### src/rtl/pipeline_hazard_ctrl_if.sv
// Fill-port handshake between the I/D cache miss handlers, external memory and the hazard controller.
interface pipeline_hazard_ctrl_if;
  logic i_fill_req_i;
  logic d_fill_req_i;
  logic mem_done_i;
  logic i_fill_grant_o;
  logic d_fill_grant_o;

  // Requester/memory side
  modport master (
    output i_fill_req_i, d_fill_req_i, mem_done_i,
    input  i_fill_grant_o, d_fill_grant_o
  );

  // Controller side
  modport slave (
    input  i_fill_req_i, d_fill_req_i, mem_done_i,
    output i_fill_grant_o, d_fill_grant_o
  );
endinterface

### src/rtl/pipeline_hazard_ctrl.sv
// Stall/flush controller for the 5-stage pipeline with D-priority fill arbitration and a fill watchdog.
// Optional 64-bit perf counters are built when HAZARD_PERF_CNT_EN is defined.
module pipeline_hazard_ctrl #(
  parameter int unsigned REG_ADDR_W = 5,
  parameter int unsigned WAIT_CNT_W = 8
) (
  input  logic                  clk_i,
  input  logic                  arst_i,
  pipeline_hazard_ctrl_if.slave fill,
  input  logic                  load_ex_i,
  input  logic [REG_ADDR_W-1:0] rd_ex_i,
  input  logic [REG_ADDR_W-1:0] rs1_id_i,
  input  logic [REG_ADDR_W-1:0] rs2_id_i,
  input  logic                  branch_mispred_i,
  output logic                  stall_if_o,
  output logic                  stall_id_o,
  output logic                  stall_ex_o,
  output logic                  stall_mem_o,
  output logic                  stall_wb_o,
  output logic                  flush_id_o,
  output logic                  flush_ex_o,
  output logic                  fill_timeout_o,
  output logic [63:0]           stall_cycles_o,
  output logic [63:0]           flush_count_o
);

  localparam int unsigned PERF_W = 64;

  typedef enum logic [1:0] {
    IDLE    = 2'd0,
    FILL_D  = 2'd1,
    FILL_I  = 2'd2,
    RELEASE = 2'd3
  } state_t;

  state_t                state_q, state_d;
  logic [WAIT_CNT_W-1:0] wdog_q, wdog_d;
  logic                  in_fill;
  logic                  enter_fill;
  logic                  mem_stall;
  logic                  load_use;

  always_ff @(posedge clk_i or posedge arst_i) begin
    if (arst_i) state_q <= IDLE;
    else        state_q <= state_d;
  end

  always_comb begin
    state_d = state_q;
    unique case (state_q)
      IDLE: begin
        if (fill.d_fill_req_i)      state_d = FILL_D;
        else if (fill.i_fill_req_i) state_d = FILL_I;
      end
      FILL_D, FILL_I: if (fill.mem_done_i) state_d = RELEASE;
      RELEASE:        state_d = IDLE;
      default:        state_d = IDLE;
    endcase
  end

  // Grants are flopped from the next state so they are valid on the first cycle of a fill.
  always_ff @(posedge clk_i or posedge arst_i) begin
    if (arst_i) begin
      fill.i_fill_grant_o <= 1'b0;
      fill.d_fill_grant_o <= 1'b0;
    end else begin
      fill.i_fill_grant_o <= (state_d == FILL_I);
      fill.d_fill_grant_o <= (state_d == FILL_D);
    end
  end

  assign in_fill    = (state_q == FILL_D) || (state_q == FILL_I);
  assign enter_fill = (state_q == IDLE) && (state_d != IDLE);

  // Watchdog restarts on each fill and saturates; the FSM itself keeps waiting on timeout.
  always_comb begin
    wdog_d = wdog_q;
    if (enter_fill)                                 wdog_d = '0;
    else if (in_fill && (wdog_q != {WAIT_CNT_W{1'b1}})) wdog_d = wdog_q + WAIT_CNT_W'(1);
  end

  always_ff @(posedge clk_i or posedge arst_i) begin
    if (arst_i) begin
      wdog_q         <= '0;
      fill_timeout_o <= 1'b0;
    end else begin
      wdog_q <= wdog_d;
      if (in_fill && (wdog_d == {WAIT_CNT_W{1'b1}})) fill_timeout_o <= 1'b1;
    end
  end

  assign mem_stall = fill.i_fill_req_i | fill.d_fill_req_i | (state_q != IDLE);
  assign load_use  = load_ex_i && (rd_ex_i != '0) &&
                     ((rd_ex_i == rs1_id_i) || (rd_ex_i == rs2_id_i));

  // Memory stall freezes everything; mispredict outranks load-use since the load is wrong-path.
  always_comb begin
    stall_if_o  = 1'b0;
    stall_id_o  = 1'b0;
    stall_ex_o  = 1'b0;
    stall_mem_o = 1'b0;
    stall_wb_o  = 1'b0;
    flush_id_o  = 1'b0;
    flush_ex_o  = 1'b0;
    if (mem_stall) begin
      stall_if_o  = 1'b1;
      stall_id_o  = 1'b1;
      stall_ex_o  = 1'b1;
      stall_mem_o = 1'b1;
      stall_wb_o  = 1'b1;
    end else if (branch_mispred_i) begin
      flush_id_o = 1'b1;
      flush_ex_o = 1'b1;
    end else if (load_use) begin
      stall_if_o = 1'b1;
      stall_id_o = 1'b1;
      flush_ex_o = 1'b1;
    end
  end

`ifdef HAZARD_PERF_CNT_EN
  logic [PERF_W-1:0] stall_cnt_q;
  logic [PERF_W-1:0] flush_cnt_q;

  always_ff @(posedge clk_i or posedge arst_i) begin
    if (arst_i) begin
      stall_cnt_q <= '0;
      flush_cnt_q <= '0;
    end else begin
      if (stall_wb_o) stall_cnt_q <= stall_cnt_q + PERF_W'(1);
      if (flush_id_o) flush_cnt_q <= flush_cnt_q + PERF_W'(1);
    end
  end

  assign stall_cycles_o = stall_cnt_q;
  assign flush_count_o  = flush_cnt_q;
`else
  assign stall_cycles_o = PERF_W'(0);
  assign flush_count_o  = PERF_W'(0);
`endif

endmodule

### src/flat_wrapper.sv
// flat-port wrapper written by rule: the top's interface ports become plain ports
module pipeline_hazard_ctrl_flat 
#(
  parameter int unsigned REG_ADDR_W = 5,
  parameter int unsigned WAIT_CNT_W = 8
)
  (clk_i, arst_i, load_ex_i, rd_ex_i, rs1_id_i, rs2_id_i, branch_mispred_i, stall_if_o, stall_id_o, stall_ex_o, stall_mem_o, stall_wb_o, flush_id_o, flush_ex_o, fill_timeout_o, stall_cycles_o, flush_count_o, fill_i_fill_req_i, fill_d_fill_req_i, fill_mem_done_i, fill_i_fill_grant_o, fill_d_fill_grant_o);
  pipeline_hazard_ctrl_if fill_i ();
  input  logic clk_i;
  input  logic arst_i;
  input  logic load_ex_i;
  input  logic [REG_ADDR_W-1:0] rd_ex_i;
  input  logic [REG_ADDR_W-1:0] rs1_id_i;
  input  logic [REG_ADDR_W-1:0] rs2_id_i;
  input  logic branch_mispred_i;
  output logic stall_if_o;
  output logic stall_id_o;
  output logic stall_ex_o;
  output logic stall_mem_o;
  output logic stall_wb_o;
  output logic flush_id_o;
  output logic flush_ex_o;
  output logic fill_timeout_o;
  output logic [63:0] stall_cycles_o;
  output logic [63:0] flush_count_o;
  input wire logic [$bits(fill_i.i_fill_req_i)-1:0] fill_i_fill_req_i;
  input wire logic [$bits(fill_i.d_fill_req_i)-1:0] fill_d_fill_req_i;
  input wire logic [$bits(fill_i.mem_done_i)-1:0] fill_mem_done_i;
  output wire logic [$bits(fill_i.i_fill_grant_o)-1:0] fill_i_fill_grant_o;
  output wire logic [$bits(fill_i.d_fill_grant_o)-1:0] fill_d_fill_grant_o;
  assign fill_i.i_fill_req_i = fill_i_fill_req_i;
  assign fill_i.d_fill_req_i = fill_d_fill_req_i;
  assign fill_i.mem_done_i = fill_mem_done_i;
  assign fill_i_fill_grant_o = fill_i.i_fill_grant_o;
  assign fill_d_fill_grant_o = fill_i.d_fill_grant_o;
  pipeline_hazard_ctrl #(.REG_ADDR_W(REG_ADDR_W), .WAIT_CNT_W(WAIT_CNT_W)) u_core (.clk_i(clk_i), .arst_i(arst_i), .fill(fill_i), .load_ex_i(load_ex_i), .rd_ex_i(rd_ex_i), .rs1_id_i(rs1_id_i), .rs2_id_i(rs2_id_i), .branch_mispred_i(branch_mispred_i), .stall_if_o(stall_if_o), .stall_id_o(stall_id_o), .stall_ex_o(stall_ex_o), .stall_mem_o(stall_mem_o), .stall_wb_o(stall_wb_o), .flush_id_o(flush_id_o), .flush_ex_o(flush_ex_o), .fill_timeout_o(fill_timeout_o), .stall_cycles_o(stall_cycles_o), .flush_count_o(flush_count_o));
endmodule
### config.mk
export PLATFORM = ihp-sg13g2
export DESIGN_NAME = pipeline_hazard_ctrl_flat
export DESIGN_NICKNAME = d
export VERILOG_FILES = /design/src/rtl/pipeline_hazard_ctrl_if.sv /design/src/rtl/pipeline_hazard_ctrl.sv /design/src/flat_wrapper.sv
export SDC_FILE = /design/constraint.sdc
export NUM_CORES = 1
export LEC_CHECK = 0
export BUFFER_PORTS_ARGS = -buffer_cell sg13g2_buf_4
export CORE_MARGIN = 20
export CORE_UTILIZATION = 39
export DETAILED_ROUTE_END_ITERATION = 10
export PLACE_DENSITY_LB_ADDON = 0.1
export REMOVE_ABC_BUFFERS = 1
export SETUP_SLACK_MARGIN = 0.2
export SLEW_MARGIN = 30
export SYNTH_ARGS = -nofsm -noshare
export SYNTH_HDL_FRONTEND = slang
export SYNTH_SLANG_ARGS = --single-unit
### constraint.sdc
create_clock -name clk_i -period 1.1 [get_ports clk_i]
set_input_delay 0.165 -clock clk_i [delete_from_list [all_inputs] [get_ports clk_i]]
set_output_delay 0.165 -clock clk_i [all_outputs]
set_load 0.1 [all_outputs]
==> impl_metrics.toml, run 1 <==
[cts]
numCtsBuffers = 3
clkTransAtPathRegs_ns = 0.05
htree_num_levels = 1
cts_hold_buf = 0
clock-root-buffer = "buf_4"
insertion_delay_ns = 0.17
clock-sinks = 13
cts_tree = "built"
clock_path_buffers = 2

[route]
drc = 0
dr.pass1.iters = 4
postRouteAntennaNets = 0
drt_iter0_markers = 33
vias = 946
routed_wl_um = 6740
viasPerCell = 3.45
post_drt_wl_per_cell_um = 24.6

[cells_and_area]
n_antenna_cell = 0
areaGrowthSynthToFinish_pct = 36.0
drive_gt1_frac = 0.215
final_common_cell = "tielo"
final_nets = 297
design_area_um2 = 3360
final_cell_mix = "tielo (128), buf_4 (27), xor2_1 (11)"
fillerInstances = 363

[timing]
finalCritPeriodShare = 1.04
clock.fmax_ghz = 0.876
finalHoldViolations = 0
final.setup.tns_ns = -0.0411
post-route-min-period_ns = 1.14
layout_setup_ws_ns = -0.0411
drv_fanout = 0
hold_slack_ns = 0.203
rsz0062_at_grt = "yes"
slew_headroom = 0.911
drv_slew = 0
worstMarginPinSlew_ns = 0.224
final-setup-viol-count = 1
clock-skew-final_ns = 0.000855

[synth]
synthCells = 225
ys_seq_area_frac = 0.258
avgSynthCellArea_um2 = 11.0
synth_warnings = 1
ys_seq_elements = 13
synth_top_flop_cell = "dfrbpq_1"
synth_area_um2 = 2470
synth.distinct_cells = 26

[placement]
placed_area_um2 = 2870
hpwl_um = 5820
gp_congestion = 0.647
port_buffers = 31

[critical_path]
crit_type = "flip-flop to output port"
worstSetupStartpointType = "flip-flop"
crit_chain = "nor4_2 > inv_1 > or2_1 > o21ai_1 > buf_8"
crit_fanout = 2
worst_path_largest_cell_delay_ns = 0.20
crit_slowest_cell = "dfrbpq_2"
worst_ep_required_time_ns = 0.94
arrival_ns = 0.98
cp-end-kind = "output port"

[grt]
grt_usage = 0.0623
grt-ovfl-total = 0
antenna_found_initial = 0
grt_pass1_wl_um = 9070
grt_pass1_vias = 1096
grt_max_degree = 9

[floorplanning]
die_h_um = 120
coreArea_um2 = 5990
initial_core_util = 0.412
die_area_um2 = 14300
dieWidth_um = 120
tap_cells = 0
pin_count = 160
num_rows = 20

[hold_path]
hold_path.class = "primary input to flip-flop"

[power_and_ir_drop]
fin_total_pwr_mw = 3.03
ir_drop_mv = 8.07
cellLeakagePower_nw = 181
power.density_nw_per_um2 = 904

[run_status]
violations = "setup timing"
outcome = "finished, violations left"

[job]
maxCapViolations = 0
==> critical path: cells and delay by family, from the launching register on <==
kind	cells	cell delay, ns
AND/OR/NAND/NOR	2	0.25
buffers and inverters	2	0.22
flip-flops	1	0.20
AO/OA/AOI/OAI	1	0.14
==> worst paths after layout <==
| kind | from | to | slack (ns) | cells past startpoint |
|---|---|---|---|---|
| setup reg to reg | u_core.state_q[1] | u_core.wdog_q[2] | 0.03 | 7 |
| min in group asynchronous | arst_i | u_core.state_q[0] | 0.38 | 2 |
| max in group asynchronous | arst_i | u_core.wdog_q[2] | 0.56 | 3 |
| hold / removal | fill_mem_done_i | u_core.state_q[1] | 0.20 | 3 |
| setup / recovery | u_core.state_q[1] | flush_ex_o | -0.04 | 5 |
| hold reg to reg | u_core.fill_timeout_o | u_core.fill_timeout_o | 0.29 | 1 |
==> Yosys cell counts, types with 3 or more instances <==
cell / instances / area [um^2]
a21oi_1: 3 / 27.2
buf_1: 131 / 951
dfrbpq_1: 13 / 637
inv_1: 9 / 49.0
mux2_1: 3 / 54.4
nand2_1: 3 / 21.8
nand2b_1: 4 / 36.3
nor2_1: 11 / 79.8
nor2b_1: 5 / 45.4
nor3_1: 7 / 63.5
o21ai_1: 4 / 36.3
xor2_1: 11 / 160
==> per-layer routing <==
metal / global-route usage / routed length [um]
Metal2: 0.160 / 3800
Metal3: 0.0972 / 2910
Metal4: 0 / 30
Metal5: 0 / 0
==> timing repair <==
action | CTS | global route
endpoints found under the setup margin | 14 | 18
setup buffers | 9 | 2
pin swaps | 9 | 8
resized for setup | 27 | 12
==> sequential cells by signal, summed over array words and instances (netlist names) <==
signal / cells
u_core.fill.i_fill_grant_o: 1
u_core.fill.d_fill_grant_o: 1
u_core.state_q: 2
u_core.wdog_q: 8
u_core.fill_timeout_o: 1
==> final cells by class <==
type,count,area (um^2),share of cell area
multi-input combinational,69,787,0.235
timing repair buffer,51,900,0.268
tie,128,929,0.277
clock buffer,3,43.5,0.0130
clock inverter,1,5.44,0.00162
inverter,9,49.0,0.0146
sequential,13,642,0.191
==> cell families after synthesis <==
group / after synthesis / share of synthesized area
buf+inv: 142 / 0.442
simple gates: 43 / 0.158
xor+xnor: 13 / 0.0765
flops: 13 / 0.258
compound gates: 10 / 0.0404
mux: 3 / 0.0221
other cells: 1 / 0.00294
==> through the flow <==
stage | setup slack [ns] | util | instances
floorplan | -1.34 | - | 219
global placement | 0.00620 | 0.480 | 259
detailed placement | -0.0186 | 0.480 | 259
CTS | -0.0317 | 0.546 | 272
global route | -0.126 | 0.561 | 274
finish | -0.0411 | 0.561 | 274
==> where the power goes <==
group | total (mW) | switching, mW | internal [mW]
clock network | 0.198 | 0.0950 | 0.103
logic | 1.92 | 1.39 | 0.528
registers | 0.919 | 0.0732 | 0.845
total | 3.03 | 1.56 | 1.48
No activity file was read; power rests on OpenSTA's default activity.
==> run 2: changes to the inputs <==
CORE_UTILIZATION = 42   (was 39)
clock period = 1.5 ns   (was 1.1 ns; I/O delays follow)
==> run 2 against run 1 <==
  * The run now ends clean
  * Critical path depth up 1
  * Largest power group unchanged
  * Final area down 13%
  * Sequential cell count unchanged
  * Sequential power down 28%
  * Critical path type is now primary input to output port
  * First-iteration DRC count down 45%
  * Global-route usage down 0.10 points
==> impl_metrics.toml, run 2 (synthesis results as in run 1) <==
[cts]
clock-sinks = 13
clock_path_buffers = 2
cts_hold_buf = 0
clock-root-buffer = "buf_4"
htree_num_levels = 1
insertion_delay_ns = 0.17
numCtsBuffers = 3
clkTransAtPathRegs_ns = 0.05
cts_tree = "built"

[power_and_ir_drop]
ir_drop_mv = 3.34
sequentialPowerShare = 0.332
p_int_mw = 0.892
cellLeakagePower_nw = 173
pwr-share-clk = 0.074
switching_power_mw = 1.09
switching_share = 0.549
combPwrFrac = 0.594
power.density_nw_per_um2 = 680

[critical_path]
arrival_ns = 1.01
worstSetupStartpointType = "primary input"
worst_ep_required_time_ns = 1.27
cp-end-kind = "output port"
crit_type = "primary input to output port"
crit_fanout = 3

[cells_and_area]
final_common_cell = "tielo"
final_nets = 283
final_cell_mix = "tielo (128), buf_4 (33), dfrbpq_1 (13)"
design_area_um2 = 2910
final_core_util = 0.531
areaGrowthSynthToFinish_pct = 18.0
largest_register_ffs = 8
drive_gt1_frac = 0.138
top_register = "u_core.wdog_q"
top_regs = "u_core.wdog_q (8), u_core.state_q (2)"
fillerInstances = 321
fin_cells = 260
n_antenna_cell = 0

[floorplanning]
num_rows = 19
coreArea_um2 = 5480
die_area_um2 = 13600
pin_count = 160
tap_cells = 0
die_h_um = 117
dieWidth_um = 117
initial_core_util = 0.450

[hold_path]
hold_path.class = "primary input to flip-flop"

[placement]
placed_area_um2 = 2820
dpl.cell_count = 253
hpwl_um = 5770
gp_congestion = 0.633
port_buffers = 31

[grt]
antenna_found_initial = 0
grt_use_metal4 = 0
grt_max_degree = 9
use_metal3 = 0.109
grt-ovfl-total = 0
grt_pass1_vias = 1041
grt_usage = 0.0613
metal2_usage = 0.139
grt_pass1_wl_um = 8700
busiest_layer = "Metal2"

[route]
dr.pass1.iters = 4
routed_wl_um = 6290
post_drt_wl_per_cell_um = 24.2
viasPerCell = 3.48
drc = 0
drt_iter0_markers = 18
postRouteAntennaNets = 0
vias = 904

[timing]
finalHoldViolations = 0
hold_slack_ns = 0.259
slew_headroom = 0.859
drv_fanout = 0
finalCritPeriodShare = 0.823
clock.fmax_ghz = 0.810
clock-skew-final_ns = 0.000413
worstMarginPinSlew_ns = 0.353
post-route-min-period_ns = 1.23
final-setup-viol-count = 0
drv_slew = 0
rsz0062_at_grt = "yes"

[run_status]
outcome = "complete, no violations"

[job]
maxCapViolations = 0
[run 2: per-layer routing]
metal   part of all wire  vias up  routed length [um]
Metal3              0.50        4                3130
Metal2              0.50      372                3150
Metal1                 -      528                   -
Metal4            0.0021        0                  13
Metal5                 0        -                   0
[run 2: timing repair]
item | CTS | global route
setup buffers | 0 | 3
endpoints found under the setup margin | 1 | 3
gates resized for setup | 3 | 0
pin swaps | 0 | 1
[run 2: power by group through the flow]
stage / Sequential (mW) / Combinational (mW) / Clock (mW)
2_1_floorplan: 0.755 / 0.893 / 0
3_3_place_gp: 0.662 / 1.15 / 0
3_5_place_dp: 0.661 / 1.15 / 0
4_1_cts: 0.658 / 1.15 / 0.152
5_1_grt: 0.665 / 1.23 / 0.162
6_report: 0.658 / 1.18 / 0.146
[run 2: final cells by class]
| class | count | area (um^2) | share of cell area |
|---|---|---|---|
| Tie cell | 128 | 929 | 0.319 |
| Multi-Input combinational cell | 69 | 744 | 0.255 |
| Sequential cell | 13 | 637 | 0.219 |
| Timing Repair Buffer | 37 | 503 | 0.173 |
| Inverter | 9 | 50.8 | 0.0174 |
| Clock buffer | 3 | 43.5 | 0.0150 |
| Clock inverter | 1 | 5.44 | 0.00187 |
[run 2: final timing paths]
kind	from	to	slack (ns)	cells after the start
setup / recovery	rd_ex_i[3]	stall_if_o	0.27	6
hold / removal	fill_mem_done_i	u_core.state_q[1]	0.26	3
setup reg to reg	u_core.state_q[1]	u_core.wdog_q[2]	0.36	5
hold reg to reg	u_core.fill_timeout_o	u_core.fill_timeout_o	0.29	1
max in group asynchronous	arst_i	u_core.wdog_q[3]	0.85	3
min in group asynchronous	arst_i	u_core.wdog_q[5]	0.39	2
[run 2: worst max-delay path, stage by stage]
cell and delay, ns:
buf_4 0.07, xor2_1 0.10, nor3_1 0.11, a22oi_1 0.12, o21ai_1 0.17, buf_4 0.22
[run 2: stage by stage]
stage / total power, mW / setup WS, ns / TNS, ns
6_report: 1.98 / 0.266 / 0
5_1_grt: 2.05 / 0.195 / 0
4_1_cts: 1.96 / 0.222 / 0
3_5_place_dp: 1.81 / 0.175 / 0
3_3_place_gp: 1.81 / 0.216 / 0
2_1_floorplan: 1.65 / -1.00 / -2.38
==> run 3: changes to the inputs <==
ABC_AREA = 1   (was unset)
CORE_UTILIZATION = 38   (was 42)
clock period = 1.28 ns   (was 1.5 ns; I/O delays follow)
==> run 3 against run 2 <==
  * Non-clock buffer count grew 22
  * Final area grew 14%
  * Sequential cell count is the same
  * Synthesized cell count grew 4.0%
  * Count of clock-buffer cells in the layout is the same
  * Clock skew grew 0.0036 ns
  * Largest power group unchanged
  * Combinational power grew 85%
  * Sequential share of layout area shrank 2.2 points
==> impl_metrics.toml, run 3 <==
[run_status]
outcome = "complete, no violations"

[critical_path]
crit_fanout = 3
cp-end-kind = "output port"
crit_type = "flip-flop to output port"
worstSetupStartpointType = "flip-flop"
cp-startpoint = "u_core.state_q[1]"
worst_ep_required_time_ns = 1.09
arrival_ns = 1.08
r2r-start = "u_core.wdog_q[2]"

[grt]
grt_usage = 0.0676
grt-ovfl-total = 0
grt_pass1_vias = 1216
antenna_found_initial = 0
grt_pass1_wl_um = 9850
grt_max_degree = 9

[route]
drc = 0
metal2_length_um = 3440
dr.pass1.iters = 4
drt_iter0_markers = 25
top_layer_used = "Metal4"
routed_wl_um = 7160
vias = 1062
wl_metal3_um = 3670
viasPerCell = 3.62
postRouteAntennaNets = 0
wl_metal4_um = 47
post_drt_wl_per_cell_um = 24.4

[cells_and_area]
n_antenna_cell = 0
largest_register_ffs = 8
areaGrowthSynthToFinish_pct = 37.5
top_regs = "u_core.wdog_q (8), u_core.state_q (2)"
fillerInstances = 356
top_register = "u_core.wdog_q"
design_area_um2 = 3310
drive_gt1_frac = 0.232
final_nets = 316
final_common_cell = "tielo"
fin_cells = 293
multi_input_area_um2 = 767
final_cell_mix = "tielo (128), buf_1 (23), buf_4 (22)"
seqCellArea_um2 = 651

[placement]
gp_congestion = 0.655
hpwl_um = 6070
port_buffers = 31
dpl.cell_count = 271
placed_area_um2 = 2900

[synth]
synth_top_flop_cell = "dfrbpq_1"
ys_seq_area_frac = 0.265
synth_area_um2 = 2410
synth.top_cell.area_share = 0.395
synthCells = 234
synth.most_common_cell = "buf_1"
avgSynthCellArea_um2 = 10.3
synth.distinct_cells = 24
synth_commonest_cells = "buf_1 (131), inv_1 (15), dfrbpq_1 (13)"
synth_area_leader_cell = "buf_1"
ys_seq_elements = 13
synth_warnings = 1
synthTopCellsByArea = "buf_1 (39%), dfrbpq_1 (26%), xnor2_1 (4.2%)"

[cts]
cts_tree = "built"
numCtsBuffers = 3
cts_hold_buf = 0
insertion_delay_ns = 0.18
clock-sinks = 13
clock_path_buffers = 2
clkTransAtPathRegs_ns = 0.05
clock-root-buffer = "buf_4"
htree_num_levels = 1

[power_and_ir_drop]
switching_share = 0.549
combPwrFrac = 0.691
ir_drop_mv = 6.83
sequentialPowerShare = 0.252
p_int_mw = 1.42
pwr-share-clk = 0.058
switching_power_mw = 1.73
power.density_nw_per_um2 = 952
cellLeakagePower_nw = 184

[job]
maxCapViolations = 0

[timing]
post-route-min-period_ns = 1.27
slew_headroom = 0.941
finalHoldViolations = 0
drv_fanout = 0
final-setup-viol-count = 0
clock.fmax_ghz = 0.785
final.setup.tns_ns = 0
rsz0062_at_grt = "yes"
drv_slew = 0
clock-skew-final_ns = 0.00402
worstMarginPinSlew_ns = 0.147
finalCritPeriodShare = 0.995

[floorplanning]
die_area_um2 = 14300
pin_count = 160
die_h_um = 120
dieWidth_um = 120
num_rows = 20
coreArea_um2 = 5990
tap_cells = 0
initial_core_util = 0.402

[hold_path]
hold_path.class = "flip-flop to flip-flop"
hold_start = "u_core.fill_timeout_o"
==> run 3: layout make-up <==
cell class,instances,area share
Inverter,16,0.0279
Timing Repair Buffer,59,0.248
Tie cell,128,0.281
Sequential cell,13,0.197
Multi-Input combinational cell,73,0.232
Clock inverter,1,0.00164
Clock buffer,3,0.0132
==> run 3: power groups by stage <==
stage	registers, mW	logic [mW]	clock network [mW]
global route	0.801	2.28	0.194
finish	0.793	2.18	0.182
global placement	0.778	1.79	0
floorplan	0.849	1.38	0
CTS	0.785	1.95	0.185
detailed placement	0.776	1.78	0
==> run 3: cells by family (layout without fill, tap and decap cells) <==
kind of cell | count (synthesis) | count (layout) | share of synthesized area
DFF | 13 | 13 | 0.265
buffers and inverters | 147 | 79 | 0.432
and+or+nand+nor | 52 | 52 | 0.197
xor gates and xnor gates | 11 | 11 | 0.0663
other | 1 | 128 | 0.00301
AOI/OAI and AO/OA | 10 | 10 | 0.0377
==> run 3: final timing paths <==
check / end / slack, ns / cells past startpoint
worst max-delay path: stall_if_o / 0.006 / 8
worst min-delay path: u_core.fill_timeout_o / 0.30 / 2
worst max register to register: u_core.fill_timeout_o / 0.05 / 10
worst min register to register: u_core.fill_timeout_o / 0.30 / 2
max in group asynchronous: u_core.fill.d_fill_grant_o / 0.74 / 3
min in group asynchronous: u_core.wdog_q[5] / 0.32 / 2
==> run 3: metrics by stage <==
stage | util | worst slack [ns] | total power, mW | hold WS [ns]
2_1_floorplan | - | -2.53 | 2.23 | 0.276
3_3_place_gp | 0.485 | -0.0511 | 2.57 | 0.286
3_5_place_dp | 0.485 | 0.00832 | 2.56 | 0.292
4_1_cts | 0.526 | 0.0242 | 2.92 | 0.308
5_1_grt | 0.553 | -0.0736 | 3.27 | 0.318
6_report | 0.553 | 0.00614 | 3.15 | 0.304
==> run 3: metal layers <==
metal   track usage  up-vias
Metal1            -      589
Metal2        0.151      463
Metal3        0.123       10
Metal4            0        0
Metal5            0        -
==> run 3: worst max-delay path, cell delays in order (launching register included) <==
cell and delay [ns]:
dfrbpq_2 0.22, buf_8 0.08, nand3b_1 0.07, o21ai_1 0.08, nor2_2 0.08, inv_2 0.06, nor2_2 0.06, a21oi_2 0.12
buf_8 0.14
==> run 3: repair_timing <==
action,4_1_cts,5_1_grt
pin swaps,18,8
setup buffers,10,8
gates resized for setup,23,16
setup endpoints to repair,12,15
